$ cat src/rtl/sort_regfile_pkg.sv
// rtl/sort_regfile_pkg.sv - shared defaults and drain FSM states for the sort register file
package sort_regfile_pkg;

    localparam int DEF_WIDTH = 8;
    localparam int DEF_DEPTH = 32;

    typedef enum logic {
        IDLE  = 1'b0,
        DRAIN = 1'b1
    } drain_state_t;

endpackage

$ cat src/rtl/sort_rf_stream_out.sv
// rtl/sort_rf_stream_out.sv - drain FSM streaming entries 0..DEPTH-1 out in order
// Ports: clock/reset (async active-low), out_start (begin drain when idle),
//        out_ready (sink accepts), entries (flattened register contents),
//        out_valid/out_data/out_last (stream beat, last on entry DEPTH-1).
module sort_rf_stream_out
    import sort_regfile_pkg::*;
#(
    parameter int WIDTH = DEF_WIDTH,
    parameter int DEPTH = DEF_DEPTH,
    parameter int AW    = $clog2(DEPTH)
) (
    input  logic                     clock,
    input  logic                     reset,
    input  logic                     out_start,
    input  logic                     out_ready,
    input  logic [DEPTH*WIDTH-1:0]   entries,
    output logic                     out_valid,
    output logic [WIDTH-1:0]         out_data,
    output logic                     out_last
);

    drain_state_t    state, state_next;
    logic [AW-1:0]   idx, idx_next;
    logic            last_idx;

    assign last_idx = (idx == AW'(DEPTH - 1));

    // Data is a live view of the current entry: it only moves when idx
    // advances (or the entry itself is rewritten), so it is stable on stalls.
    assign out_data = entries[idx*WIDTH +: WIDTH];

    always_ff @(posedge clock or negedge reset) begin
        if (!reset) begin
            state <= IDLE;
            idx   <= '0;
        end else begin
            state <= state_next;
            idx   <= idx_next;
        end
    end

    always_comb begin
        state_next = state;
        idx_next   = idx;
        out_valid  = 1'b0;
        out_last   = 1'b0;
        case (state)
            IDLE: begin
                if (out_start) begin
                    state_next = DRAIN;
                    idx_next   = '0;
                end
            end
            DRAIN: begin
                out_valid = 1'b1;
                out_last  = last_idx;
                if (out_ready) begin
                    if (last_idx) begin
                        state_next = IDLE;
                        idx_next   = '0;
                    end else begin
                        idx_next = idx + 1'b1;
                    end
                end
            end
            default: state_next = IDLE;
        endcase
    end

endmodule

$ cat src/rtl/sort_regfile.sv
// rtl/sort_regfile.sv - parametrised register file with stream loader, random write and swap ports
// Optional feature macro: SORT_RF_STREAM_OUT_EN (adds the out_* drain stream).
// Ports: clock/reset (async active-low); ld_clear/ld_valid/ld_ready/ld_data (fill loader);
//        wr_en/wr_addr/wr_data (random write); sw_en/sw_addr_a/sw_addr_b (swap);
//        rd_bus (all entries, entry i at [i*WIDTH +: WIDTH]); fill_cnt; loaded.
module sort_regfile
    import sort_regfile_pkg::*;
#(
    parameter int WIDTH = DEF_WIDTH,
    parameter int DEPTH = DEF_DEPTH,
    parameter int AW    = $clog2(DEPTH)
) (
    input  logic                     clock,
    input  logic                     reset,
    input  logic                     ld_clear,
    input  logic                     ld_valid,
    output logic                     ld_ready,
    input  logic [WIDTH-1:0]         ld_data,
    input  logic                     wr_en,
    input  logic [AW-1:0]            wr_addr,
    input  logic [WIDTH-1:0]         wr_data,
    input  logic                     sw_en,
    input  logic [AW-1:0]            sw_addr_a,
    input  logic [AW-1:0]            sw_addr_b,
    output logic [DEPTH*WIDTH-1:0]   rd_bus,
`ifdef SORT_RF_STREAM_OUT_EN
    input  logic                     out_start,
    output logic                     out_valid,
    input  logic                     out_ready,
    output logic [WIDTH-1:0]         out_data,
    output logic                     out_last,
`endif
    output logic [AW:0]              fill_cnt,
    output logic                     loaded
);

    localparam logic [AW:0] DEPTH_W = (AW+1)'(DEPTH);

    logic [WIDTH-1:0] mem      [DEPTH];
    logic [WIDTH-1:0] mem_next [DEPTH];
    logic             ld_fire;
    logic             sw_ok;

    assign loaded   = (fill_cnt == DEPTH_W);
    assign ld_ready = !loaded;

    // ld_clear wins over a handshake in the same cycle: nothing is written.
    assign ld_fire = ld_valid && ld_ready && !ld_clear;

    // Any out-of-range address or a == b turns the whole swap into a no-op.
    assign sw_ok = sw_en
                && ({1'b0, sw_addr_a} < DEPTH_W)
                && ({1'b0, sw_addr_b} < DEPTH_W)
                && (sw_addr_a != sw_addr_b);

    // Later assignments override earlier ones, giving wr > swap > load per entry.
    always_comb begin
        for (int i = 0; i < DEPTH; i++) begin
            mem_next[i] = mem[i];
            if (ld_fire && (fill_cnt == (AW+1)'(i)))
                mem_next[i] = ld_data;
            if (sw_ok && (sw_addr_a == AW'(i)))
                mem_next[i] = mem[sw_addr_b];
            else if (sw_ok && (sw_addr_b == AW'(i)))
                mem_next[i] = mem[sw_addr_a];
            if (wr_en && (wr_addr == AW'(i)))
                mem_next[i] = wr_data;
        end
    end

    always_ff @(posedge clock or negedge reset) begin
        if (!reset) begin
            for (int i = 0; i < DEPTH; i++)
                mem[i] <= '0;
            fill_cnt <= '0;
        end else begin
            for (int i = 0; i < DEPTH; i++)
                mem[i] <= mem_next[i];
            if (ld_clear)
                fill_cnt <= '0;
            else if (ld_fire)
                fill_cnt <= fill_cnt + 1'b1;
        end
    end

    for (genvar g = 0; g < DEPTH; g++) begin : g_rd
        assign rd_bus[g*WIDTH +: WIDTH] = mem[g];
    end

`ifdef SORT_RF_STREAM_OUT_EN
    sort_rf_stream_out #(
        .WIDTH (WIDTH),
        .DEPTH (DEPTH),
        .AW    (AW)
    ) u_stream_out (
        .clock     (clock),
        .reset     (reset),
        .out_start (out_start),
        .out_ready (out_ready),
        .entries   (rd_bus),
        .out_valid (out_valid),
        .out_data  (out_data),
        .out_last  (out_last)
    );
`endif

endmodule

$ cat config.mk
export PLATFORM = asap7
export DESIGN_NAME = sort_regfile
export DESIGN_NICKNAME = d
export VERILOG_FILES = /design/src/rtl/sort_regfile_pkg.sv /design/src/rtl/sort_rf_stream_out.sv /design/src/rtl/sort_regfile.sv
export SDC_FILE = /design/constraint.sdc
export NUM_CORES = 1
export LEC_CHECK = 0
export BUFFER_PORTS_ARGS = -buffer_cell BUFx4_ASAP7_75t_R
export CORE_UTILIZATION = 30
export CORNER = BC
export CTS_CLUSTER_DIAMETER = 30
export DETAILED_ROUTE_END_ITERATION = 7
export PLACE_DENSITY = 0.57
export SYNTH_ARGS = -nofsm -noshare
export SYNTH_HDL_FRONTEND = slang
export SYNTH_SLANG_ARGS = --single-unit
$ cat constraint.sdc
# times in ps, capacitances in fF
create_clock -name clock -period 415 [get_ports clock]
set_input_delay 124.5 -clock clock [delete_from_list [all_inputs] [get_ports clock]]
set_output_delay 124.5 -clock clock [all_outputs]
set_load 3 [all_outputs]
# Word-level counts from Yosys, hierarchy flattened
# Index checks and enable logic that the tools add are counted.
[classes]
n_addsub = 1
magnitude_cmp = 2
n_eq_ne = 126
muxes = 136
bitwise = 2
reduce_logical = 170
[ops]
columns = ["cell", "count"]
rows = [
  ["two-way mux 8 bit", 132],
  ["equality test 5 bit, second input constant", 48],
  ["logical AND 1 bit", 131],
  ["nonzero test 4 bit", 32],
  ["equality test 5 x 4 -> 1 bit, second input constant", 24],
  ["equality test 6 x 5 -> 1 bit, second input constant", 16],
  ["binary-select mux 8 bit (select 5 bit)", 2],
  ["equality test 5 x 3 -> 1 bit, second input constant", 12],
  ["equality test 6 x 4 -> 1 bit, second input constant", 8],
  ["equality test 5 x 2 -> 1 bit, second input constant", 6],
  ["equality test 6 x 3 -> 1 bit, second input constant", 4],
  ["equality test 5 x 1 -> 1 bit, second input constant", 3],
  ["zero test 5 bit", 3],
  ["equality test 6 x 2 -> 1 bit, second input constant", 2],
  ["greater-or-equal comparator 6 bit, second input constant", 2],
  ["two-way mux 6 bit", 2],
  ["inverter 5 -> 6 bit", 2],
  ["adder 6 x 1 -> 6 bit, second input constant", 1],
  ["equality test 6 x 1 -> 1 bit, second input constant", 1],
  ["equality test 6 bit, second input constant", 1],
  ["zero test 6 bit", 1],
  ["inequality test 5 bit", 1],
  ["zero test 1 bit", 2],
  ["nonzero test 2 bit", 1],
]
[totals]
reg_bits = 262
in_bits = 37
out_inout_bits = 264
elab_cells = 470

# Depth between registers and ports, before layout
# Gate-level depths: netlist of run 1.
[logic_depth]
depth_word = 9
depth_mapped = 12
depth_no_buf = 7

# Worst setup path before layout of run 1
# Ideal clock, no wire load.
[synth_timing]
kind = "input to register"
startpoint = "input sw_addr_a[1]"
endpoint = "register mem (netlist bit rd_bus[208])"
setup_ps = 14.9
t_arrival_ps = 351.8
required_time_ps = 400.1
setup_slack_ps = 48.3
stages = 12
n_path_buf = 5
path_cell_list = "BUFx4f XOR2x1 OR5x1 BUFx6f BUFx12f AND4x1 BUFx3 OR4x1 BUFx3 NAND2x2 AO221x1 OA222x2"
[synth_via]
elab_chain_cells = 7
word_cells_on_any_way = 13
cone_classes = "eq/ne: 2; mux: 6; bitwise: 1; reduce/logical: 4"
[synth_rtl]
columns = ["item", "line_no", "source"]
rows = [
  ["from (decl)", "sort_regfile.sv:23", "input logic [AW-1:0] sw_addr_a,"],
  ["inverter 5 -> 6 bit (implied by the code)", "sort_regfile.sv:65", "mem_next[i] = mem[sw_addr_a];"],
  ["binary-select mux 8 bit (select 5 bit)", "sort_regfile.sv:65", ""],
  ["two-way mux 8 bit (implied by the code) (2 in a row)", "sort_regfile.sv:65", ""],
  ["two-way mux 8 bit", "sort_regfile.sv:64", "else if (sw_ok && (sw_addr_b == AW'(i)))"],
  ["two-way mux 8 bit", "sort_regfile.sv:62", "if (sw_ok && (sw_addr_a == AW'(i)))"],
  ["two-way mux 8 bit", "sort_regfile.sv:66", "if (wr_en && (wr_addr == AW'(i)))"],
  ["to (signal, indexed assignment)", "sort_regfile.sv:78", "mem[i] <= mem_next[i];"],
  ["to (decl)", "sort_regfile.sv:39", "logic [WIDTH-1:0] mem [DEPTH];"],
]
# Several ways; a longest one is shown, not always the timed one. The select of a mux whose other input is x is not followed.
# A chain may end at the register's enable or synchronous reset.

# Final worst setup path of run 1
[layout_timing]
startpoint = "input sw_addr_b[1]"
endpoint = "register mem (netlist bit rd_bus[110])"
[layout_via]
elab_chain_cells = 6
word_cells_on_any_way = 13
cone_classes = "eq/ne: 2; mux: 6; bitwise: 1; reduce/logical: 4"
[layout_rtl]
columns = ["item", "line_no", "source"]
rows = [
  ["from (decl)", "sort_regfile.sv:24", "input logic [AW-1:0] sw_addr_b,"],
  ["inverter 5 -> 6 bit (implied by the code) / inequality test 5 bit (equally long branches)", "sort_regfile.sv:63, sort_regfile.sv:54", ""],
  ["binary-select mux 8 bit (select 5 bit) / logical AND 1 bit (equally long branches)", "sort_regfile.sv:63, sort_regfile.sv:54", ""],
  ["two-way mux 8 bit (implied by the code) / logical AND 1 bit (equally long branches)", "sort_regfile.sv:63, sort_regfile.sv:64", ""],
  ["two-way mux 8 bit, on equally long branches", "sort_regfile.sv:63, sort_regfile.sv:64", ""],
  ["two-way mux 8 bit", "sort_regfile.sv:62", ""],
  ["two-way mux 8 bit", "sort_regfile.sv:66", ""],
]
# Several ways; a longest one is shown, not always the timed one. The select of a mux whose other input is x is not followed.

==> results.yml, run 1 <==
outcome:
  status: "finished, final reports clean"
logic_synthesis:
  synth_simple_gate_area_share_pct: 19.5
  synth_comb_area_leader: "compound AO/OA/AOI/OAI gates"
  synthTopCellsByArea: "DFFASRHQNx1, AO21x1, AO222x2"
  yosys.cell_types.count: 42
  synth_compound_area_share_pct: 42.0
  synth-xor-area-share_pct: 0.538
  yosys_warnings: 1
  netlist.area_leader.share_pct: 27.4
  yosysTopAreaCell: "DFFASRHQNx1"
  syn-cell-area_um2: 363
  syn_inst: 2918
  synthAdderAreaFrac_pct: 0
  ys_seq_elements: 262
  seq_area_frac_synth_pct: 27.4
  synth.avg_cell_area_um2: 0.124
finish:
  areaGrowthSynthToFinish_pct: 14.9
  diodes: 0
  layout_commonest_cell: "AO21x1"
  utilization_pct: 34.8
  final_nets: 3436
  layout_common_cells: "AO21x1, BUFx4, INVx1"
  final_layout_size_suffix_gt1_share_pct: 41.0
sta:
  maxSlewHeadroom_pct: 56.5
  finalCriticalPeriod_ps: 365
  finalHoldViolCount: 0
  skew_ps: 10.5
  rsz0062_at_grt: "no"
  hold_ws_ps: 48.9
  finalCritPeriodShare_pct: 87.9
  worstMarginPinSlew_ps: 139
  max_freq_ghz: 2.74
  drv_slew: 0
  setup_tns_ps: 0
  setup_viol: 0
detailed_routing:
  ant_nets: 0
  wl_um: 18000
  routed_via_density: 10.2
  route.detailed.drc: 0
  drt_iter0_drc: 1494
  post_drt_wl_per_cell_um: 4.83
  via_count: 38200
  first_pass_iters: 6
clock_tree:
  cts_root_buf: "BUFx8"
  clockBufferDepth: 3
  cts.htree.levels: 1
  clkSinkCount: 262
  cts_resized: 0
  cts_tree: "done"
  cts_hold_buf: 0
  clk_latency_ps: 75
  cts_setup_buffers: 0
  clk_pin_slew_worst_paths_ps: 13
  cts_made_buffers: 18
critical_path:
  cpMostUsedCell: "OA21x2"
  cp.required_ps: 481
  reg2regPathDepth: 7
  slowest_stage: "OA211x2"
  cp.arrival_ps: 430
  cp-start-kind: "input port"
  crit_fanout: 58
  cp_cell_sequence: "BUFx5 -> BUFx24 -> OA211x2 -> OA21x2 -> OR4x1 -> AND2x2 -> BUFx6f -> OA21x2 -> AO222x2"
  path_class: "in -> reg"
  end_kind: "register"
  critPathMaxStageDelay_ps: 43
power_and_ir_drop:
  power_leakage_uw: 0.235
  intPower_uw: 2970
  switching_share_pct: 42.0
  max-vdd-ir-drop_uv: 3460
  seqPwrFrac_pct: 29.8
  clockPowerShare_pct: 16.5
  power_density_mw_per_mm2: 12300
  combPwrFrac_pct: 53.6
  switchingPower_uw: 2150
floorplan:
  die_area_mm2: 0.00135
  io_pins: 301
  core-area_mm2: 0.00120
  start_util_pct: 30.2
  fp-row-count: 128
  fp.dieH_um: 36.8
  die_w_um: 36.8
global_routing:
  grt_pass1_wl_um: 23300
  track_usage_pct: 15.1
  grt_max_degree: 59
  grt_pass1_vias: 29600
  overflow: 0
placed_design:
  portBuffers: 300
  finalWeightedCongestion: 0.676
  hpwl_um: 13100
job:
  cap_viol_max_count: 0
hold_path:
  worstHoldPathType: "reg -> reg"
  worstHoldPathCells: 2
cells in the mapped netlist (all sizes together):
cell,instances
DFFASRHQN,262
OR5,15
OA21,253
AO222,155
AO32,32
NAND3,9
AND4,46
NOR2,109
AND3,117
AOI211,5
INV,290
AND2,112
OR4,24
OA222,71
OA211,201
OR3,14
AOI21,9
AND5,14
XOR2,5
AOI22,2
OAI22,2
NAND2,264
AO21,468
AO221,103
AO22,4
OAI21,3
BUF,310
OA22,4
NOR3,6
TIEHI,1
XNOR2,7
OR2,1
kinds of logic after synthesis:
logic type | Yosys count
AO/OA/AOI/OAI | 1312
AND/OR/NAND/NOR | 731
buffers and inverters | 600
flip-flops | 262
XOR/XNOR | 12
other | 1
registers in the layout, summed over array words and instances (netlist names):
register  count
rd_bus      256
fill_cnt      6
worst max-delay path, delay by kind of cell:
| family | cells | cell delay (ps) |
|---|---|---|
| AND/OR/NAND/NOR | 2 | 59 |
| buffers and inverters | 3 | 66 |
| AO/OA/AOI/OAI | 4 | 118 |
stage by stage:
stage / power [uW] / instances / area, um2 / setup WS [ps]
2_1_floorplan: 3160 / 3179 / 374 / 48.3
3_3_place_gp: 4250 / 3700 / 410 / 12.0
3_5_place_dp: 4250 / 3700 / 410 / 11.8
4_1_cts: 5080 / 3732 / 417 / 56.1
5_1_grt: 5210 / 3732 / 417 / 53.5
6_report: 5120 / 3732 / 417 / 50.3
layout make-up:
cell class | count | area (um2)
fillers | 5938 | 783
clock buffers | 27 | 6.66
repair buffers | 510 | 51.8
tie cells | 262 | 11.5
well taps | 321 | 9.36
clock inverters | 5 | 0.423
inverters | 290 | 12.7
flip-flops and latches | 262 | 99.3
multi-input cells | 2055 | 225
per-layer routing:
layer	track usage (%)	vias up	wire [um]	share of wire, %
M7	0.450	-	62	0.34
M6	0.201	24	44	0.24
M5	3.20	41	648	3.6
M4	7.20	620	3240	18
M3	29.4	4647	8270	46
M2	33.5	21200	5770	32
M1	-	11700	-	-
power groups by stage:
stage	logic (uW)	registers, uW	clock network, uW
2_1_floorplan	1690	1470	0
6_report	2750	1530	847
5_1_grt	2810	1540	867
3_3_place_gp	2710	1540	0
3_5_place_dp	2710	1540	0
4_1_cts	2720	1520	841
worst paths after layout:
path	from	endpoint	slack, ps
worst max-delay path	sw_addr_b[1]	rd_bus[110]	50
worst min register to register	rd_bus[138]	rd_bus[138]	49
worst max register to register	fill_cnt[4]	rd_bus[163]	118
worst min-delay path	rd_bus[138]	rd_bus[138]	49
min in group asynchronous	reset	rd_bus[238]	60
max in group asynchronous	reset	rd_bus[47]	266
(Power assumes the default switching activity.)
==> run 2, diff against run 1 <==
--- a/config.mk
+++ b/config.mk
@@ -10,7 +10,6 @@
 export CORNER = BC
 export CTS_CLUSTER_DIAMETER = 30
 export DETAILED_ROUTE_END_ITERATION = 7
-export PLACE_DENSITY = 0.57
 export SYNTH_ARGS = -nofsm -noshare
 export SYNTH_HDL_FRONTEND = slang
 export SYNTH_SLANG_ARGS = --single-unit
==> results.yml, run 2 (synthesized netlist as in run 1, its figures left out) <==
finish:
  diodes: 0
  layout_commonest_cell: "AO21x1"
  nFillCells: 5946
  layoutNonFillerInstCount: 3727
  largest_reg_flops: 256
  areaGrowthSynthToFinish_pct: 14.5
  final_nets: 3432
  final_layout_size_suffix_gt1_share_pct: 41.0
  layout_common_cells: "AO21x1, BUFx4, INVx1"
sta:
  finalHoldViolCount: 0
  finalCritPeriodShare_pct: 85.3
  maxSlewHeadroom_pct: 59.7
  rsz0062_at_grt: "no"
  drv_slew: 0
  max_freq_ghz: 2.83
  finalCriticalPeriod_ps: 354
  hold_ws_ps: 48.9
  worstMarginPinSlew_ps: 129
  postLayoutSetupSlackWorst_ps: 61.1
  skew_ps: 8.21
  setup_tns_ps: 0
  setup_viol: 0
global_routing:
  overflow: 0
  grt_max_degree: 49
  grt_pass1_vias: 29900
  track_usage_pct: 14.7
  grt_pass1_wl_um: 23000
critical_path:
  path_class: "reg -> out"
  cp_cell_sequence: "INVx1 -> OR5x1 -> INVx1 -> BUFx4"
  crit_fanout: 8
  slowest_stage: "DFFASRHQNx1"
  end_kind: "output port"
  reg2regPathDepth: 7
  r2r_slack_ps: 118
  critPathMaxStageDelay_ps: 62
  cpLargestDelayFamily: "flip-flops"
  r2r-end: "rd_bus[160]"
  r2r_start: "fill_cnt[4]"
  cp.required_ps: 291
  cp-start-kind: "register"
  cpMostUsedCell: "INVx1"
  cp.arrival_ps: 229
  crit_buf_inv: 3
floorplan:
  fp.dieH_um: 36.8
  core-area_mm2: 0.00120
  start_util_pct: 30.2
  die_area_mm2: 0.00135
  io_pins: 301
  die_w_um: 36.8
  fp-row-count: 128
hold_path:
  worstHoldPathType: "reg -> reg"
  worstHoldPathCells: 2
  min_to: "rd_bus[140]"
  hold_start: "rd_bus[140]"
clock_tree:
  cts_hold_buf: 0
  cts_setup_buffers: 0
  clkSinkCount: 262
  cts_made_buffers: 18
  clk_pin_slew_worst_paths_ps: 15
  cts_root_buf: "BUFx8"
  cts.htree.levels: 1
  cts_resized: 0
  clk_latency_ps: 73
  clockBufferDepth: 3
  cts_tree: "done"
detailed_routing:
  drt_iter0_drc: 1484
  post_drt_wl_per_cell_um: 4.70
  ant_nets: 0
  first_pass_iters: 6
  wl_um: 17500
  via_count: 37300
  routed_via_density: 10.0
  route.detailed.drc: 0
power_and_ir_drop:
  intPower_uw: 2960
  power_leakage_uw: 0.234
  switchingPower_uw: 2140
  max-vdd-ir-drop_uv: 4250
  switching_share_pct: 41.9
  combPwrFrac_pct: 53.3
  clockPowerShare_pct: 16.7
  p_total_uw: 5100
  power_density_mw_per_mm2: 12300
  seqPwrFrac_pct: 30.1
placed_design:
  finalWeightedCongestion: 0.681
  hpwl_um: 12900
  dp_slack_ps: 15.5
  portBuffers: 300
  dp.cells: 3696
outcome:
  status: "finished, final reports clean"
job:
  cap_viol_max_count: 0
==> run 2: cell count changes in the layout (fill, tap and decap cells not counted), sizes merged <==
cell  previous run  this run
BUF            537       532
==> run 2: worst max path at each step <==
stage	startpoint	endpoint	slack, ps	depth (start not counted)
global placement	sw_addr_a[0]	rd_bus[100]	17	10
finish	fill_cnt[3]	loaded	61	4
floorplan	sw_addr_a[1]	rd_bus[208]	48	12
global route	fill_cnt[3]	loaded	51	4
CTS	fill_cnt[3]	loaded	58	4
detailed placement	sw_addr_a[1]	rd_bus[108]	16	11
==> run 2: worst min-delay path, stage by stage, from the launching register on <==
cell and delay, ps:
DFFASRHQNx1 42, NAND2x1 7, OA21x2 11
==> run 2: stage by stage <==
step                util (%)  area [um2]
finish                  34.6         416
global route            34.6         416
CTS                     34.6         416
detailed placement      34.0         409
global placement        34.0         409
floorplan                  -         374
==> run 2: cell type report <==
class	count	area, um2	area share (%)
Multi-Input combinational cell	2055	225	54.2
Sequential cell	262	99.3	23.9
Timing Repair Buffer	506	50.5	12.1
Inverter	290	12.7	3.05
Tie cell	262	11.5	2.76
Tap cell	321	9.36	2.25
Clock buffer	26	6.69	1.61
Clock inverter	5	0.437	0.105
==> run 2: power by group through the flow <==
stage / Combinational [uW] / Clock [uW] / Sequential (uW)
final: 2720 / 852 / 1530
after CTS: 2700 / 845 / 1520
after global placement: 2690 / 0 / 1540
after global routing: 2790 / 874 / 1540
after floorplan: 1690 / 0 / 1470
after detailed placement: 2690 / 0 / 1540
==> run 2: metal layers <==
metal	global-route usage (%)	vias to the layer above	wire [um]
M1	-	11700	-
M2	32.4	20300	5440
M3	28.1	4557	7830
M4	7.60	636	3350
M5	4.24	24	854
M6	0.178	2	35
M7	0.00818	-	1
==> run 3, diff against run 2 <==
--- a/config.mk
+++ b/config.mk
@@ -8,6 +8,7 @@
 export BUFFER_PORTS_ARGS = -buffer_cell BUFx4_ASAP7_75t_R
 export CORE_UTILIZATION = 30
 export CORNER = BC
+export CTS_BUF_LIST = BUFx8_ASAP7_75t_R
 export CTS_CLUSTER_DIAMETER = 30
 export DETAILED_ROUTE_END_ITERATION = 7
 export SYNTH_ARGS = -nofsm -noshare
==> results.yml, run 3 (synthesized netlist as in run 1, its figures left out) <==
outcome:
  status: "finished, final reports clean"
detailed_routing:
  drt_iter0_drc: 1577
  ant_nets: 0
  route.detailed.drc: 0
  post_drt_wl_per_cell_um: 4.67
  via_count: 37400
  wl_um: 17600
  routed_via_density: 9.94
  first_pass_iters: 5
sta:
  max_freq_ghz: 2.86
  finalCritPeriodShare_pct: 84.1
  skew_ps: 4.68
  finalHoldViolCount: 0
  setup_viol: 0
  finalCriticalPeriod_ps: 349
  setup_tns_ps: 0
  maxSlewHeadroom_pct: 59.9
  rsz0062_at_grt: "no"
  worstMarginPinSlew_ps: 128
  drv_slew: 0
critical_path:
  critPathMaxStageDelay_ps: 61
  cp.arrival_ps: 225
  cp.required_ps: 291
  path_class: "reg -> out"
  cpMostUsedCell: "INVx1"
  r2r-end: "rd_bus[160]"
  reg2regPathDepth: 7
  r2r_start: "fill_cnt[4]"
  r2r_slack_ps: 120
  crit_fanout: 8
  cp_cell_sequence: "INVx1 -> OR5x1 -> INVx1 -> BUFx4"
  cp-start-kind: "register"
  end_kind: "output port"
  slowest_stage: "DFFASRHQNx1"
floorplan:
  start_util_pct: 30.2
  core-area_mm2: 0.00120
  fp-row-count: 128
  fp.dieH_um: 36.8
  die_area_mm2: 0.00135
  die_w_um: 36.8
  io_pins: 301
finish:
  final_layout_size_suffix_gt1_share_pct: 41.2
  final_nets: 3450
  layout_common_cells: "AO21x1, INVx1, BUFx4"
  nFillCells: 6003
  layout_commonest_cell: "AO21x1"
  areaGrowthSynthToFinish_pct: 15.0
  ff_latch_area_um2: 99.3
  fin_area_um2: 417
  multi_input_area_um2: 225
  diodes: 0
  utilization_pct: 34.8
  largest_reg_flops: 256
clock_tree:
  cts_hold_buf: 0
  cts_resized: 0
  cts.htree.levels: 2
  cts_root_buf: "BUFx8"
  clk_pin_slew_worst_paths_ps: 11
  cts_made_buffers: 36
  clockBufferDepth: 3
  clkSinkCount: 262
  cts_setup_buffers: 0
  clk_latency_ps: 68
  cts_tree: "done"
hold_path:
  worstHoldPathCells: 2
  worstHoldPathType: "reg -> reg"
  min_to: "rd_bus[140]"
  hold_start: "rd_bus[140]"
global_routing:
  grt_pass1_vias: 30000
  grt_pass1_wl_um: 23000
  grt_max_degree: 49
  track_usage_pct: 14.8
  overflow: 0
job:
  cap_viol_max_count: 0
placed_design:
  finalWeightedCongestion: 0.681
  hpwl_um: 12900
  place_area_um2: 409
  portBuffers: 300
power_and_ir_drop:
  max-vdd-ir-drop_uv: 3310
  power_leakage_uw: 0.234
  power_density_mw_per_mm2: 12300
[run 3: per-layer routing]
layer	part of all wire (%)	wire, um	track usage (%)
M2	31	5460	32.4
M3	45	7830	28.1
M4	19	3380	7.83
M5	4.9	861	4.46
M6	0.13	22	0.133
M7	0	0	0
[run 3: through the flow]
stage / power [uW] / setup slack [ps] / hold WS [ps] / instances
finish: 5150 / 65.9 / 48.9 / 3759
global route: 5250 / 53.4 / 50.6 / 3759
CTS: 5110 / 61.6 / 48.9 / 3759
detailed placement: 4230 / 15.5 / 48.3 / 3696
global placement: 4230 / 17.5 / 48.7 / 3696
floorplan: 3160 / 48.3 / 46.9 / 3179
[run 3: report_power, final]
| group | total [uW] | leakage, uW | switching, uW | internal, uW |
|---|---|---|---|---|
| registers | 1540 | 0.0304 | 282 | 1250 |
| clock network | 894 | 0.00722 | 404 | 490 |
| logic | 2720 | 0.197 | 1460 | 1260 |
[run 3: cell type report]
cell class,count,area share [%]
Inverter,290,3.04
Tie cell,262,2.75
Tap cell,321,2.24
Clock buffer,44,1.84
Timing Repair Buffer,506,12.1
Clock inverter,19,0.245
Sequential cell,262,23.8
Multi-Input combinational cell,2055,54.0
[run 3: worst max-delay path, delay by kind of cell (launching register included)]
| family | cells | cell delay [ps] |
|---|---|---|
| buf+inv | 3 | 51 |
| flops | 1 | 61 |
| simple gates | 1 | 42 |
[run 3: how the worst max path moves through the flow]
stage | startpoint | end | slack (ps) | cells past startpoint
floorplan | sw_addr_a[1] | rd_bus[208] | 48 | 12
global placement | sw_addr_a[0] | rd_bus[100] | 17 | 10
detailed placement | sw_addr_a[1] | rd_bus[108] | 16 | 11
CTS | fill_cnt[3] | loaded | 62 | 4
global route | fill_cnt[3] | loaded | 53 | 4
finish | fill_cnt[3] | loaded | 66 | 4
